===== src/rtl/cache_ctrl_if.sv =====
// Operation types and the request/response bundle between a client and cache_ctrl.
// The client drives an operation and holds it until ready_out, then returns to NOOP.
package ctrl_types_pkg;
  typedef enum logic [1:0] {
    NOOP   = 2'd0,
    READ   = 2'd1,
    UPSERT = 2'd2,
    DELETE = 2'd3
  } operation_e;
endpackage

interface cache_ctrl_if #(
  parameter int KEY_WIDTH   = 30,
  parameter int VALUE_WIDTH = 64,
  parameter int NUM_ENTRIES = 8
);
  localparam int COUNT_WIDTH = $clog2(NUM_ENTRIES + 1);

  ctrl_types_pkg::operation_e operation_in;
  logic [KEY_WIDTH-1:0]       key_in;
  logic [VALUE_WIDTH-1:0]     value_in;
  logic                       ready_out;
  logic                       op_succ_out;
  logic [VALUE_WIDTH-1:0]     value_out;
  logic                       busy_out;
  logic [COUNT_WIDTH-1:0]     count_out;

  modport master (
    output operation_in, key_in, value_in,
    input  ready_out, op_succ_out, value_out, busy_out, count_out
  );

  modport slave (
    input  operation_in, key_in, value_in,
    output ready_out, op_succ_out, value_out, busy_out, count_out
  );
endinterface


===== src/rtl/cache_ctrl.sv =====
// Fully associative key/value table with a sequential one-entry-per-cycle search.
// Each request runs IDLE -> SEARCH -> EXEC -> RESP -> WAIT_CLR and yields one ready pulse.
module cache_ctrl #(
  parameter int KEY_WIDTH   = 30,
  parameter int VALUE_WIDTH = 64,
  parameter int NUM_ENTRIES = 8
) (
  input  logic        clk,
  input  logic        rst,
  cache_ctrl_if.slave bus
);
  import ctrl_types_pkg::*;

  localparam int IDX_WIDTH   = $clog2(NUM_ENTRIES);
  localparam int COUNT_WIDTH = $clog2(NUM_ENTRIES + 1);

  localparam logic [2:0] S_IDLE     = 3'd0;
  localparam logic [2:0] S_SEARCH   = 3'd1;
  localparam logic [2:0] S_EXEC     = 3'd2;
  localparam logic [2:0] S_RESP     = 3'd3;
  localparam logic [2:0] S_WAIT_CLR = 3'd4;

  localparam logic [IDX_WIDTH-1:0]   LAST_IDX  = IDX_WIDTH'(NUM_ENTRIES - 1);
  localparam logic [COUNT_WIDTH-1:0] FULL_CNT  = COUNT_WIDTH'(NUM_ENTRIES);

  logic [2:0]             state_q;
  operation_e             op_q;
  logic [KEY_WIDTH-1:0]   key_q;
  logic [VALUE_WIDTH-1:0] value_q;
  logic [IDX_WIDTH-1:0]   idx_q;
  logic                   hit_q;
  logic [IDX_WIDTH-1:0]   hit_idx_q;
  logic                   free_found_q;
  logic [IDX_WIDTH-1:0]   free_idx_q;

  logic [NUM_ENTRIES-1:0] valid_q;
  logic [KEY_WIDTH-1:0]   key_mem   [NUM_ENTRIES];
  logic [VALUE_WIDTH-1:0] value_mem [NUM_ENTRIES];

  logic                   succ_q;
  logic [VALUE_WIDTH-1:0] value_out_q;
  logic [COUNT_WIDTH-1:0] count_q;

  logic                   accept;
  logic                   probe_hit;
  logic                   probe_free;
  logic                   do_write;
  logic                   do_alloc;
  logic                   do_delete;
  logic                   exec_succ;
  logic [IDX_WIDTH-1:0]   wr_idx;
  logic [VALUE_WIDTH-1:0] exec_value;

  assign accept = (state_q == S_IDLE) && (bus.operation_in != NOOP);

  // NOTE: every signal written in always_comb gets a default first, so no path leaves it
  // unassigned and no latch is inferred.
  always_comb begin
    probe_hit  = valid_q[idx_q] && (key_mem[idx_q] == key_q);
    probe_free = !valid_q[idx_q];
  end

  // Outcome of the latched request, evaluated only while in EXEC.
  always_comb begin
    do_write   = 1'b0;
    do_alloc   = 1'b0;
    do_delete  = 1'b0;
    exec_succ  = 1'b0;
    exec_value = '0;
    wr_idx     = hit_idx_q;
    if (state_q == S_EXEC) begin
      case (op_q)
        READ: begin
          exec_succ = hit_q;
          if (hit_q) exec_value = value_mem[hit_idx_q];
        end
        UPSERT: begin
          if (hit_q) begin
            do_write  = 1'b1;
            exec_succ = 1'b1;
          end else if (free_found_q) begin
            do_write  = 1'b1;
            do_alloc  = 1'b1;
            wr_idx    = free_idx_q;
            exec_succ = 1'b1;
          end
        end
        DELETE: begin
          do_delete = hit_q;
          exec_succ = hit_q;
        end
        default: ;
      endcase
    end
  end

  // NOTE: stored keys/values and the request copies carry no reset; only the valid bits
  // decide whether an entry exists, so a reset costs nothing on the wide storage.
  always_ff @(posedge clk) begin
    if (!rst && accept) begin
      key_q   <= bus.key_in;
      value_q <= bus.value_in;
    end
    if (!rst && do_write) begin
      key_mem[wr_idx]   <= key_q;
      value_mem[wr_idx] <= value_q;
    end
  end

  // NOTE: sequential state uses non-blocking assignments only, so every register samples
  // the pre-edge values regardless of statement order.
  always_ff @(posedge clk) begin
    if (rst) begin
      state_q      <= S_IDLE;
      op_q         <= NOOP;
      idx_q        <= '0;
      hit_q        <= 1'b0;
      hit_idx_q    <= '0;
      free_found_q <= 1'b0;
      free_idx_q   <= '0;
      valid_q      <= '0;
      succ_q       <= 1'b0;
      value_out_q  <= '0;
      count_q      <= '0;
    end else begin
      case (state_q)
        S_IDLE: begin
          if (accept) begin
            op_q         <= bus.operation_in;
            idx_q        <= '0;
            hit_q        <= 1'b0;
            free_found_q <= 1'b0;
            state_q      <= S_SEARCH;
          end
        end
        S_SEARCH: begin
          if (probe_free && !free_found_q) begin
            free_found_q <= 1'b1;
            free_idx_q   <= idx_q;
          end
          if (probe_hit) begin
            hit_q     <= 1'b1;
            hit_idx_q <= idx_q;
            state_q   <= S_EXEC;
          end else if (idx_q == LAST_IDX) begin
            state_q <= S_EXEC;
          end else begin
            idx_q <= idx_q + IDX_WIDTH'(1);
          end
        end
        S_EXEC: begin
          succ_q      <= exec_succ;
          value_out_q <= exec_value;
          if (do_alloc) begin
            valid_q[wr_idx] <= 1'b1;
            if (count_q != FULL_CNT) count_q <= count_q + COUNT_WIDTH'(1);
          end
          if (do_delete) begin
            valid_q[hit_idx_q] <= 1'b0;
            if (count_q != '0) count_q <= count_q - COUNT_WIDTH'(1);
          end
          state_q <= S_RESP;
        end
        S_RESP: state_q <= S_WAIT_CLR;
        S_WAIT_CLR: begin
          // A held request must be dropped to NOOP before another one is accepted.
          if (bus.operation_in == NOOP) state_q <= S_IDLE;
        end
        default: state_q <= S_IDLE;
      endcase
    end
  end

  assign bus.ready_out   = (state_q == S_RESP);
  assign bus.busy_out    = (state_q != S_IDLE);
  assign bus.op_succ_out = succ_q;
  assign bus.value_out   = value_out_q;
  assign bus.count_out   = count_q;
endmodule

===== src/flat_wrapper.sv =====
// flat-port wrapper written by rule: the top's interface ports become plain ports
module cache_ctrl_flat import ctrl_types_pkg::*;
#(
  parameter int KEY_WIDTH   = 30,
  parameter int VALUE_WIDTH = 64,
  parameter int NUM_ENTRIES = 8
)
  (clk, rst, bus_operation_in, bus_key_in, bus_value_in, bus_ready_out, bus_op_succ_out, bus_value_out, bus_busy_out, bus_count_out);
  cache_ctrl_if #(.KEY_WIDTH(KEY_WIDTH), .VALUE_WIDTH(VALUE_WIDTH), .NUM_ENTRIES(NUM_ENTRIES)) bus_i ();
  input  logic clk;
  input  logic rst;
  input wire logic [$bits(bus_i.operation_in)-1:0] bus_operation_in;
  input wire logic [$bits(bus_i.key_in)-1:0] bus_key_in;
  input wire logic [$bits(bus_i.value_in)-1:0] bus_value_in;
  output wire logic [$bits(bus_i.ready_out)-1:0] bus_ready_out;
  output wire logic [$bits(bus_i.op_succ_out)-1:0] bus_op_succ_out;
  output wire logic [$bits(bus_i.value_out)-1:0] bus_value_out;
  output wire logic [$bits(bus_i.busy_out)-1:0] bus_busy_out;
  output wire logic [$bits(bus_i.count_out)-1:0] bus_count_out;
  assign bus_i.operation_in = bus_operation_in;
  assign bus_i.key_in = bus_key_in;
  assign bus_i.value_in = bus_value_in;
  assign bus_ready_out = bus_i.ready_out;
  assign bus_op_succ_out = bus_i.op_succ_out;
  assign bus_value_out = bus_i.value_out;
  assign bus_busy_out = bus_i.busy_out;
  assign bus_count_out = bus_i.count_out;
  cache_ctrl #(.KEY_WIDTH(KEY_WIDTH), .VALUE_WIDTH(VALUE_WIDTH), .NUM_ENTRIES(NUM_ENTRIES)) u_core (.clk(clk), .rst(rst), .bus(bus_i));
endmodule

===== config.mk =====
export PLATFORM = ihp-sg13g2
export DESIGN_NAME = cache_ctrl_flat
export DESIGN_NICKNAME = d
export VERILOG_FILES = /design/src/rtl/cache_ctrl_if.sv /design/src/rtl/cache_ctrl.sv /design/src/flat_wrapper.sv
export SDC_FILE = /design/constraint.sdc
export NUM_CORES = 1
export LEC_CHECK = 0
export ABC_AREA = 1
export BUFFER_PORTS_ARGS = -buffer_cell sg13g2_buf_4
export CAP_MARGIN = 30
export CORE_MARGIN = 24
export CORE_UTILIZATION = 55
export DETAILED_ROUTE_END_ITERATION = 12
export PLACE_DENSITY = 0.75
export SETUP_SLACK_MARGIN = 0.1
export SYNTH_ARGS = -nofsm -noshare
export SYNTH_HDL_FRONTEND = slang
export SYNTH_SLANG_ARGS = --single-unit

===== constraint.sdc =====
create_clock -name clk -period 1.9 [get_ports clk]
set_clock_uncertainty 0.1 [all_clocks]
set_input_delay 0.38 -clock clk [delete_from_list [all_inputs] [get_ports clk]]
set_output_delay 0.38 -clock clk [all_outputs]
set_load 0.05 [all_outputs]

==> metrics, run 1 <==
width of the chip=roughly 440 um; total gr overflow=0; total number of yosys warnings=1; routed length on Metal4=8440 um; maximum number of buffers from clock root to sink=4; transition time at the pin with the least slew margin=342 ps; nets@finish=6,903; drt drc=0; endpoints failing setup=14; via count=38,700; area occupied by multi-input gates=29,700 sq um; total die area=191,000 sq um; total length of routed Metal3 wires=roughly 70,000 um; switching power total=approximately 11 mW; first-pass GRT wire length=between 200,000 and 300,000 um; Num CTS Buffers=168; most used flip-flop cell after synthesis=dfrbpq_1; final period utilization=103%; setup slack after placement=-113 ps; worst hold stages=3; RSZ-0062 raised after global routing=yes; arrival time reported for the critical path endpoint=around 2100 ps; result of the run=finished, violations left; well tap count=0; antenna violations before repair=0; path type of the worst setup path=reg -> reg; sequential fraction of the synthesis area=between 50% and 60%; GRT Resource Usage Total=11.1%; area used by sequential logic in the layout=46,300 sq um; y dimension of the die=437 um; Layout fillers=6,537; clock network fraction of total power=35.5%; number of flip-flops and latches in the synthesized netlist=about 950; Avg Vias per Cell=5.68; number of optimization iterations in the first detailed-route pass=5; GPL Wtd Cong=0.469; worst endpoint required time=2060 ps; final count of hold timing violations=0; highest metal layer with signal wires=Metal5; I/O pins=169; depth of the CTS H-tree=5; Inserted Diodes=0; leakage power figure=3520 nW; Highest Clock Rate=510 MHz; failing checks=max-fanout violations, negative setup slack; number of instances in the synthesized netlist=5,038; most used cells in the layout excluding fill and tap cells=nand2_1 (960), tiehi (945), dfrbpq_1 (941); Max-Slew Margin vs Limit=86.4%; Routed WL=171,000 um; initial core utilization=55.6%; placeable core area=150,000 sq um; initial detailed-routing violation count=~2,300; max-cap violations=0; max-fanout violation count=1; mean post-synth cell area=16.6 sq um; design internal power=44.8 mW; type of element capturing the critical path=register; Comb pwr share=12.7%; CTS root buffer=buf_16; mapped cell area=83,400 sq um; Skew-Pair Late Insertion Delay=approximately 400 ps; Sw Ratio=between 20% and 30%; end-of-flow core utilization=71.3%; PwrDens=approximately 520 nW/um^2; R2R depth=17; average wire per standard cell=25.1 um; Sink Count=roughly 950; row count=a little over 100; startpoint class of the critical path=register; worst vdd ir=20.8 mV; quantity of I/O buffers inserted on ports=168; min cycle time layout=1960 ps; share of final-layout standard cells stronger than drive strength 1=12.2%; Post-DP HPWL=125,000 um; CTS tree=built; vias in the first global route=38,100; max-slew violation total from the final report=0; area growth from synthesis to layout=28.3%; most common cell after layout, fill and taps aside=nand2_1; post-synthesis cell type count=31; antenna-violating nets left=0; maximum number of pins on one net before global-route repair=17; sequential cell fraction of total power=about half; class of the worst hold path=in -> reg; setup slack of the critical path after layout=-59.7 ps; length of routed wiring on Metal2=between 90,000 and 100,000 um; clock-pin slew of the registers on the worst-case setup and hold paths=20 ps; critical path fanouts, max=7
==> sequential cells by signal (all words and copies together), names as in the netlist, named ones only <==
signal	cells
u_core.hit_idx_q	3
u_core.key_mem	240
u_core.bus.count_out	4
u_core.valid_q	8
u_core.op_q	2
u_core.free_idx_q	3
u_core.bus.op_succ_out	1
u_core.free_found_q	1
u_core.bus.value_out	64
u_core.idx_q	3
u_core.state_q	3
u_core.key_q	30
u_core.hit_q	1
u_core.value_mem	512
u_core.value_q	64
==> logic make-up (layout without fill, tap and decap cells) <==
kind of cell	count (synthesis)	after routing	share of synthesized area (%)
xor gates and xnor gates	5	5	0.0870
other	1	945	0.00870
AOI/OAI and AO/OA	1122	1122	12.2
DFF	945	945	55.5
buffers and inverters	637	1469	9.30
and+or+nand+nor	2328	2328	22.9
==> cell type report <==
| type | count | area share (%) |
|---|---|---|
| Sequential cell | 945 | 43.3 |
| Tie cell | 945 | 6.41 |
| Clock inverter | 1 | 0.00509 |
| Multi-Input combinational cell | 3455 | 27.8 |
| Timing Repair Buffer | 1029 | 13.6 |
| Clock buffer | 178 | 7.55 |
| Inverter | 261 | 1.39 |
==> path summary, 6_finish.rpt <==
kind | from | end | slack (ps)
min | bus_key_in[18] | u_core.key_q[18] | 60
max | register | register | -60
max reg2reg | register | register | -60
min reg2reg | u_core.value_mem[2][9] | u_core.value_mem[2][9] | 180
==> per-stage QoR <==
| stage | total power, mW | std cells | instance area [sq um] | hold slack, ps | TNS, ps |
|---|---|---|---|---|---|
| floorplan | 33.4 | 5982 | 90200 | 162 | 0 |
| global placement | 35.6 | 6523 | 93900 | 174 | -1680 |
| detailed placement | 35.8 | 6524 | 93900 | 178 | -3020 |
| CTS | 56.0 | 6768 | 103000 | 0.789 | -9.83 |
| global route | 57.8 | 6814 | 107000 | 6.34 | -2720 |
| finish | 56.2 | 6814 | 107000 | 64.7 | -499 |
==> synth_stat cells, types with 5 or more instances <==
cell         n  share of area [%]
nand2_1   1016                8.8
dfrbpq_1   945                 56
o21ai_1    832                9.1
nand3_1    538                5.9
nand2b_1   509                5.5
a21oi_1    283                3.1
inv_1      256                1.7
nor2_1     185                1.6
buf_1      155                1.3
buf_8       81                2.3
buf_16      48                2.6
buf_4       47               0.82
buf_2       45               0.49
nor3_1      21               0.23
nand3b_1    17               0.26
nor2_2      15               0.20
nand2_2      9               0.12
nor2b_1      9              0.098
xnor2_1      5              0.087
==> critical path, cell delays in order, from the launching register on <==
cell and delay [ps]:
dfrbpq_2 210, buf_16 100, buf_8 80, buf_1 90, nor2_1 100, nand3b_1 100
nand3_1 120, nand2_1 70, nand2_1 50, nand2_1 50, nand2_2 60, nor2b_1 60
nand2_1 80, nor2_2 80, nand2_2 100, nor2_2 170, nor2_2 80, nor3_1 120
==> routing by layer <==
| metal | track usage [%] | up-vias |
|---|---|---|
| Metal2 | 28.0 | 17600 |
| Metal3 | 17.2 | 1178 |
| Metal1 | - | 19900 |
| Metal5 | 0 | - |
| Metal4 | 0.355 | 13 |
==> power by group through the flow <==
stage	registers [mW]	logic [mW]	clock network [mW]
after floorplan	29.2	4.24	0
after global placement	29.3	6.36	0
after detailed placement	29.3	6.52	0
after CTS	29.1	6.83	20.0
after global routing	29.2	7.91	20.8
final	29.1	7.13	19.9
==> repair_timing <==
action | in CTS | in global routing
gates cloned | 0 | 0
hold buffers | 52 | 0
endpoints found under the hold margin | 52 | 0
setup buffers | 13 | 46
pin swaps | 30 | 48
endpoints found under the setup margin | 638 | 687
gates resized for setup | 51 | 383
No activity file was read; power rests on OpenSTA's default activity.
==> inputs of run 2 (changes only) <==
BUFFER_PORTS_ARGS = -buffer_cell sg13g2_buf_2   (was -buffer_cell sg13g2_buf_4)
==> run 2 against run 1 <==
Clock power barely moved; global-route usage rose by 0.12 points; via count rose by 0.10%; the run still ends with max-fanout violations, negative setup slack unresolved; non-clock buffer count rose by 1; combinational power rose by 3.2%; count of clock-buffer cells in the layout did not move; highest routed layer unchanged; critical path depth rose by 3; critical path type unchanged; first-iteration DRC count fell by 8.4%; register-to-register slack barely moved; sequential share of layout area rose by 0.78 points.
==> metrics, run 2 (same netlist as run 1, synthesis figures left out) <==
total gr overflow=0 (unchanged); initial core utilization=55.6% (unchanged); arrival time reported for the critical path endpoint=2150 ps (+30 ps); initial detailed-routing violation count=2,089 (-8.4%); Post-DP HPWL=127,000 um (+1.9%); max-cap violations=0 (unchanged); CTS tree=built; placeable core area=150,000 sq um (unchanged); endpoints failing setup=9 (-5); via count=38,700 (+0.10%); antenna-violating nets left=0 (unchanged); max reg flops=512 (unchanged); type of element capturing the critical path=register; clock network fraction of total power=35.4% (about the same); total die area=191,000 sq um (unchanged); vias in the first global route=38,300 (+0.65%); depth of the CTS H-tree=5 (unchanged); transition time at the pin with the least slew margin=349 ps (+7.10 ps); GPL Wtd Cong=0.477 (+1.7%); antenna violations before repair=0 (unchanged); worst endpoint required time=2070 ps (about the same); design internal power=44.9 mW (+0.26%); Biggest register=u_core.value_mem; leakage power figure=3550 nW (+0.86%); setup slack of the critical path after layout=-71.9 ps (-12.2 ps); first-pass GRT wire length=261,000 um (+1.1%); post-route cell area=105,000 sq um (-1.8%); setup slack after placement=-329 ps (-216 ps); path type of the worst setup path=reg -> reg; I/O pins=169 (unchanged); min cycle time layout=1970 ps (+12.2 ps); quantity of I/O buffers inserted on ports=168 (unchanged); number of optimization iterations in the first detailed-route pass=5 (unchanged); max-slew violation total from the final report=0 (unchanged); switching power total=11.6 mW (+1.8%); nets@finish=6,904 (+0.014%); row count=102 (unchanged); Avg Vias per Cell=5.68 (about the same); drt drc=0 (unchanged); clock-pin slew of the registers on the worst-case setup and hold paths=20 ps (about the same); failing checks=max-fanout violations, negative setup slack; maximum number of buffers from clock root to sink=4 (unchanged); final count of hold timing violations=0 (unchanged); final period utilization=104% (+0.64 points); biggest registers after layout=u_core.value_mem (512), u_core.key_mem (240); Num CTS Buffers=168 (unchanged); GRT Resource Usage Total=11.2% (+0.12 points); Inserted Diodes=0 (unchanged); Sink Count=945 (unchanged); width of the chip=437 um (unchanged); Routed WL=173,000 um (+0.85%); maximum number of pins on one net before global-route repair=17 (unchanged); setup TNS=-375 ps (+124 ps); most used cells in the layout excluding fill and tap cells=nand2_1 (977), tiehi (945), dfrbpq_1 (937); result of the run=finished, violations left; PwrDens=537 nW/um^2 (+2.4%); Max-Slew Margin vs Limit=86.1% (-0.28 points); worst vdd ir=20.8 mV (about the same); Layout fillers=6,852 (+4.8%); Highest Clock Rate=507 MHz (-0.62%); RSZ-0062 raised after global routing=yes; well tap count=0 (unchanged); Comb pwr share=13.0% (+0.3 points); y dimension of the die=437 um (unchanged); class of the worst hold path=in -> reg; most common cell after layout, fill and taps aside=nand2_1; area growth from synthesis to layout=26.1%; sequential cell fraction of total power=51.6% (-0.2 points); average wire per standard cell=25.4 um (+0.84%); CTS root buffer=buf_16; startpoint class of the critical path=register; Skew-Pair Late Insertion Delay=400 ps (about the same); placement-stage cell area=93,000 sq um (-0.99%); max-fanout violation count=1 (unchanged); Sw Ratio=20.5% (+0.24 points); share of final-layout standard cells stronger than drive strength 1=12.0% (-0.15 points); critical path fanouts, max=8 (+1)
run 2: changes by cell type in the layout (fill, tap and decap cells not counted), sizes merged:
cell,previous run,this run
buf,1155,1149
dlygate4sd3,52,59
run 2: layer usage:
metal | wire, um | track usage [%] | vias to the layer above
Metal1 | - | - | 19900
Metal2 | 92700 | 28.1 | 17600
Metal3 | 72000 | 17.5 | 1132
Metal4 | 8060 | 0.376 | 12
Metal5 | 29 | 0 | -
run 2: path summary, 6_finish.rpt:
path                                start                      end  slack [ps]  cells past startpoint
setup / recovery                 register                 register         -70                     20
hold / removal              bus_key_in[9]          u_core.key_q[9]          60                      3
setup reg to reg                 register                 register         -70                     20
hold reg to reg   u_core.value_mem[2][24]  u_core.value_mem[2][24]         180                      2
run 2: worst max-delay path, cell delays in order (launching register included):
cell and delay [ps]:
dfrbpq_2 220, buf_16 110, inv_16 50, buf_16 80, buf_16 70, nand2b_1 50, nand3_1 90, nand3_1 90
a21oi_2 90, nor2_2 100, nand2_1 90, nor2_2 70, nand2_2 60, nor2_2 60, nand2_2 120, nand2_2 90
buf_1 100, nand2_2 50, nand2_1 60, nand2_2 50, nor2b_2 60
run 2: per-stage QoR:
step	instances	hold slack (ps)	util, %	power [mW]
finish	6815	60.4	70.0	56.5
global placement	6532	174	62.0	35.7
global route	6815	2.36	70.0	58.2
CTS	6786	0.511	68.5	56.3
detailed placement	6535	177	62.0	35.9
floorplan	5982	162	-	33.4
run 2: power by group through the flow:
stage               clock network, mW  logic, mW  registers (mW)
finish                           20.0       7.36            29.1
global placement                    0       6.37            29.3
detailed placement                  0       6.55            29.3
floorplan                           0       4.24            29.2
CTS                              20.1       7.11            29.1
global route                     20.9       8.11            29.2
run 2: timing repair:
action	CTS	global route
gates resized for setup	100	268
pin swaps	41	53
setup buffers	13	29
endpoints found under the setup margin	749	502
hold buffers	59	0
endpoints found under the hold margin	59	0
run 2: area by class of cell:
cell class	count	area, sq um	share of cell area (%)
flip-flops and latches	945	46300	44.0
multi-input cells	3455	29700	28.2
repair buffers	1030	12700	12.1
clock buffers	178	8070	7.68
tie cells	945	6860	6.52
inverters	261	1480	1.41
clock inverters	1	5.44	0.00518
==> inputs of run 3 (changes only) <==
PLACE_DENSITY = 0.8   (was 0.75)
==> run 3 against run 2 <==
The flow still finishes with violations (max-fanout violations, negative setup slack); die area did not move; combinational power fell by 2%; global-route usage rose by 0.35 points; core utilization rose by 0.53 points; count of clock-buffer cells in the layout did not move; wire length rose by 4.2%; sequential share of layout area fell by 0.33 points.
==> metrics, run 3 (same netlist as run 1, synthesis figures left out) <==
RSZ-0062 raised after global routing=yes; area occupied by multi-input gates=29,700 sq um (about the same); quantity of I/O buffers inserted on ports=168 (unchanged); I/O pins=169 (unchanged); initial detailed-routing violation count=2,694 (+29%); Post-DP HPWL=126,000 um (-0.58%); Highest Clock Rate=505 MHz (-0.35%); depth of the CTS H-tree=5 (unchanged); max reg flops=512 (unchanged); via count=40,200 (+3.9%); arrival time reported for the critical path endpoint=2150 ps (about the same); class of the worst hold path=in -> reg; Skew-Pair Late Insertion Delay=400 ps (about the same); number of optimization iterations in the first detailed-route pass=5 (unchanged); GRT Resource Usage Total=11.6% (+0.35 points); initial core utilization=55.6% (unchanged); width of the chip=437 um (unchanged); antenna violations before repair=1 (+1); Inserted Diodes=0 (unchanged); setup slack of the critical path after layout=-78.9 ps (-6.98 ps); placeable core area=150,000 sq um (unchanged); Sink Count=945 (unchanged); setup slack after placement=-328 ps (+0.626 ps); well tap count=0 (unchanged); max-cap violations=0 (unchanged); maximum number of pins on one net before global-route repair=17 (unchanged); CTS root buffer=buf_16; area growth from synthesis to layout=27.0%; transition time at the pin with the least slew margin=367 ps (+18.1 ps); worst endpoint required time=2070 ps (about the same); clock-pin slew of the registers on the worst-case setup and hold paths=20 ps (about the same); PwrDens=532 nW/um^2 (-0.92%); Hold Worst Slack=67.2 ps (+6.77 ps); length of routed wiring on Metal2=98,700 um (+6.5%); final period utilization=104% (+0.37 points); CTS tree=built; maximum number of buffers from clock root to sink=4 (unchanged); GPL Wtd Cong=0.475 (-0.52%); Biggest register=u_core.value_mem; startpoint class of the critical path=register; count of non-filler cells in the finished layout=6,858 (+0.63%); Max-Slew Margin vs Limit=85.4% (-0.72 points); Num CTS Buffers=168 (unchanged); antenna-violating nets left=0 (unchanged); worst vdd ir=14.8 mV (-29%); result of the run=finished, violations left; leakage power figure=3580 nW (+0.81%); final count of hold timing violations=0 (unchanged); total gr overflow=0 (unchanged); Layout fillers=6,486 (-5.3%); total length of routed Metal3 wires=70,500 um (-2.2%); nets@finish=6,947 (+0.62%); drt drc=0 (unchanged); first-pass GRT wire length=269,000 um (+2.9%); critical path fanouts, max=8 (unchanged); endpoints failing setup=15 (+6); placed cells=6,541 (+0.092%); min cycle time layout=1980 ps (+6.98 ps); y dimension of the die=437 um (unchanged); row count=102 (unchanged); max-fanout violation count=1 (unchanged); max-slew violation total from the final report=0 (unchanged); share of final-layout standard cells stronger than drive strength 1=12.0% (-0.017 points); path type of the worst setup path=reg -> reg; type of element capturing the critical path=register; most used cells in the layout excluding fill and tap cells=nand2_1 (972), tiehi (945), dfrbpq_1 (939); Routed WL=180,000 um (+4.2%); Avg Vias per Cell=5.87 (+3.3%); vias in the first global route=38,700 (+1.0%); average wire per standard cell=26.3 um (+3.6%); area used by sequential logic in the layout=46,300 sq um (about the same); most common cell after layout, fill and taps aside=nand2_1; total die area=191,000 sq um (unchanged); failing checks=max-fanout violations, negative setup slack; routed length on Metal4=11,000 um (+36%); biggest registers after layout=u_core.value_mem (512), u_core.key_mem (240)
-- run 3: cell count changes in the layout (fill, tap and decap cells not counted), moves of 4 or more --
cell	before	now
dlygate4sd3_1	59	75
nand2_2	48	53
nor2_1	160	165
nand2_1	977	972
nor2_2	40	35
buf_4	78	84
buf_2	283	279
buf_16	232	242
buf_1	460	478
-- run 3: metal layers --
layer	up-vias	global-route usage, %	share of wire (%)
Metal1	20000	-	-
Metal2	18600	30.4	55
Metal3	1630	16.8	39
Metal4	14	0.552	6.1
Metal5	-	0	0.022
-- run 3: layout make-up --
type | instances | share of cell area, %
clock buffers | 178 | 7.62
clock inverters | 1 | 0.00514
inverters | 261 | 1.40
multi-input cells | 3455 | 28.0
flip-flops and latches | 945 | 43.7
tie cells | 945 | 6.47
repair buffers | 1073 | 12.8
-- run 3: report_power, final --
group          internal [mW]  switching (mW)  total (mW)
logic                   2.36            4.87        7.23
clock network           13.6            6.42        20.0
registers               28.7           0.392        29.1
-- run 3: timing repair --
item / in CTS / in global routing
hold buffers: 74 / 1
resized for setup: 96 / 271
setup endpoints to repair: 413 / 688
endpoints found under the hold margin: 74 / 1
setup buffers: 13 / 50
pin swaps: 37 / 40
-- run 3: worst paths after layout --
path,slack (ps),endpoint,from,cells after the start
worst max register to register,-80,u_core.hit_idx_q[0],register,19
worst min-delay path,70,u_core.value_q[25],bus_value_in[25],3
worst min register to register,180,u_core.value_mem[4][25],u_core.value_mem[4][25],2
worst max-delay path,-80,u_core.hit_idx_q[0],register,19
-- run 3: stage by stage --
stage | instance area [sq um] | utilization [%] | power (mW) | TNS, ps
floorplan | 90200 | - | 33.4 | 0
global placement | 93200 | 62.1 | 35.6 | -148
detailed placement | 93200 | 62.1 | 35.8 | -7140
CTS | 103000 | 68.7 | 56.0 | -108
global route | 106000 | 70.6 | 58.0 | -2990
finish | 106000 | 70.6 | 56.4 | -616
-- run 3: worst max-delay path, stage by stage, from the launching register on --
cell      delay [ps]
dfrbpq_2         190
buf_16            90
buf_16            80
buf_16            80
buf_16            80
nor2_2            40
nand3b_1          80
nand3_1          120
nand2_1           90
nor2_1            50
nor2b_1           80
nand2_1           70
nor2_2            60
nand2_2           70
nor2_2            70
nand2_2          100
nor2_2           160
inv_4             70
nor2_2           100
nor3_2            60
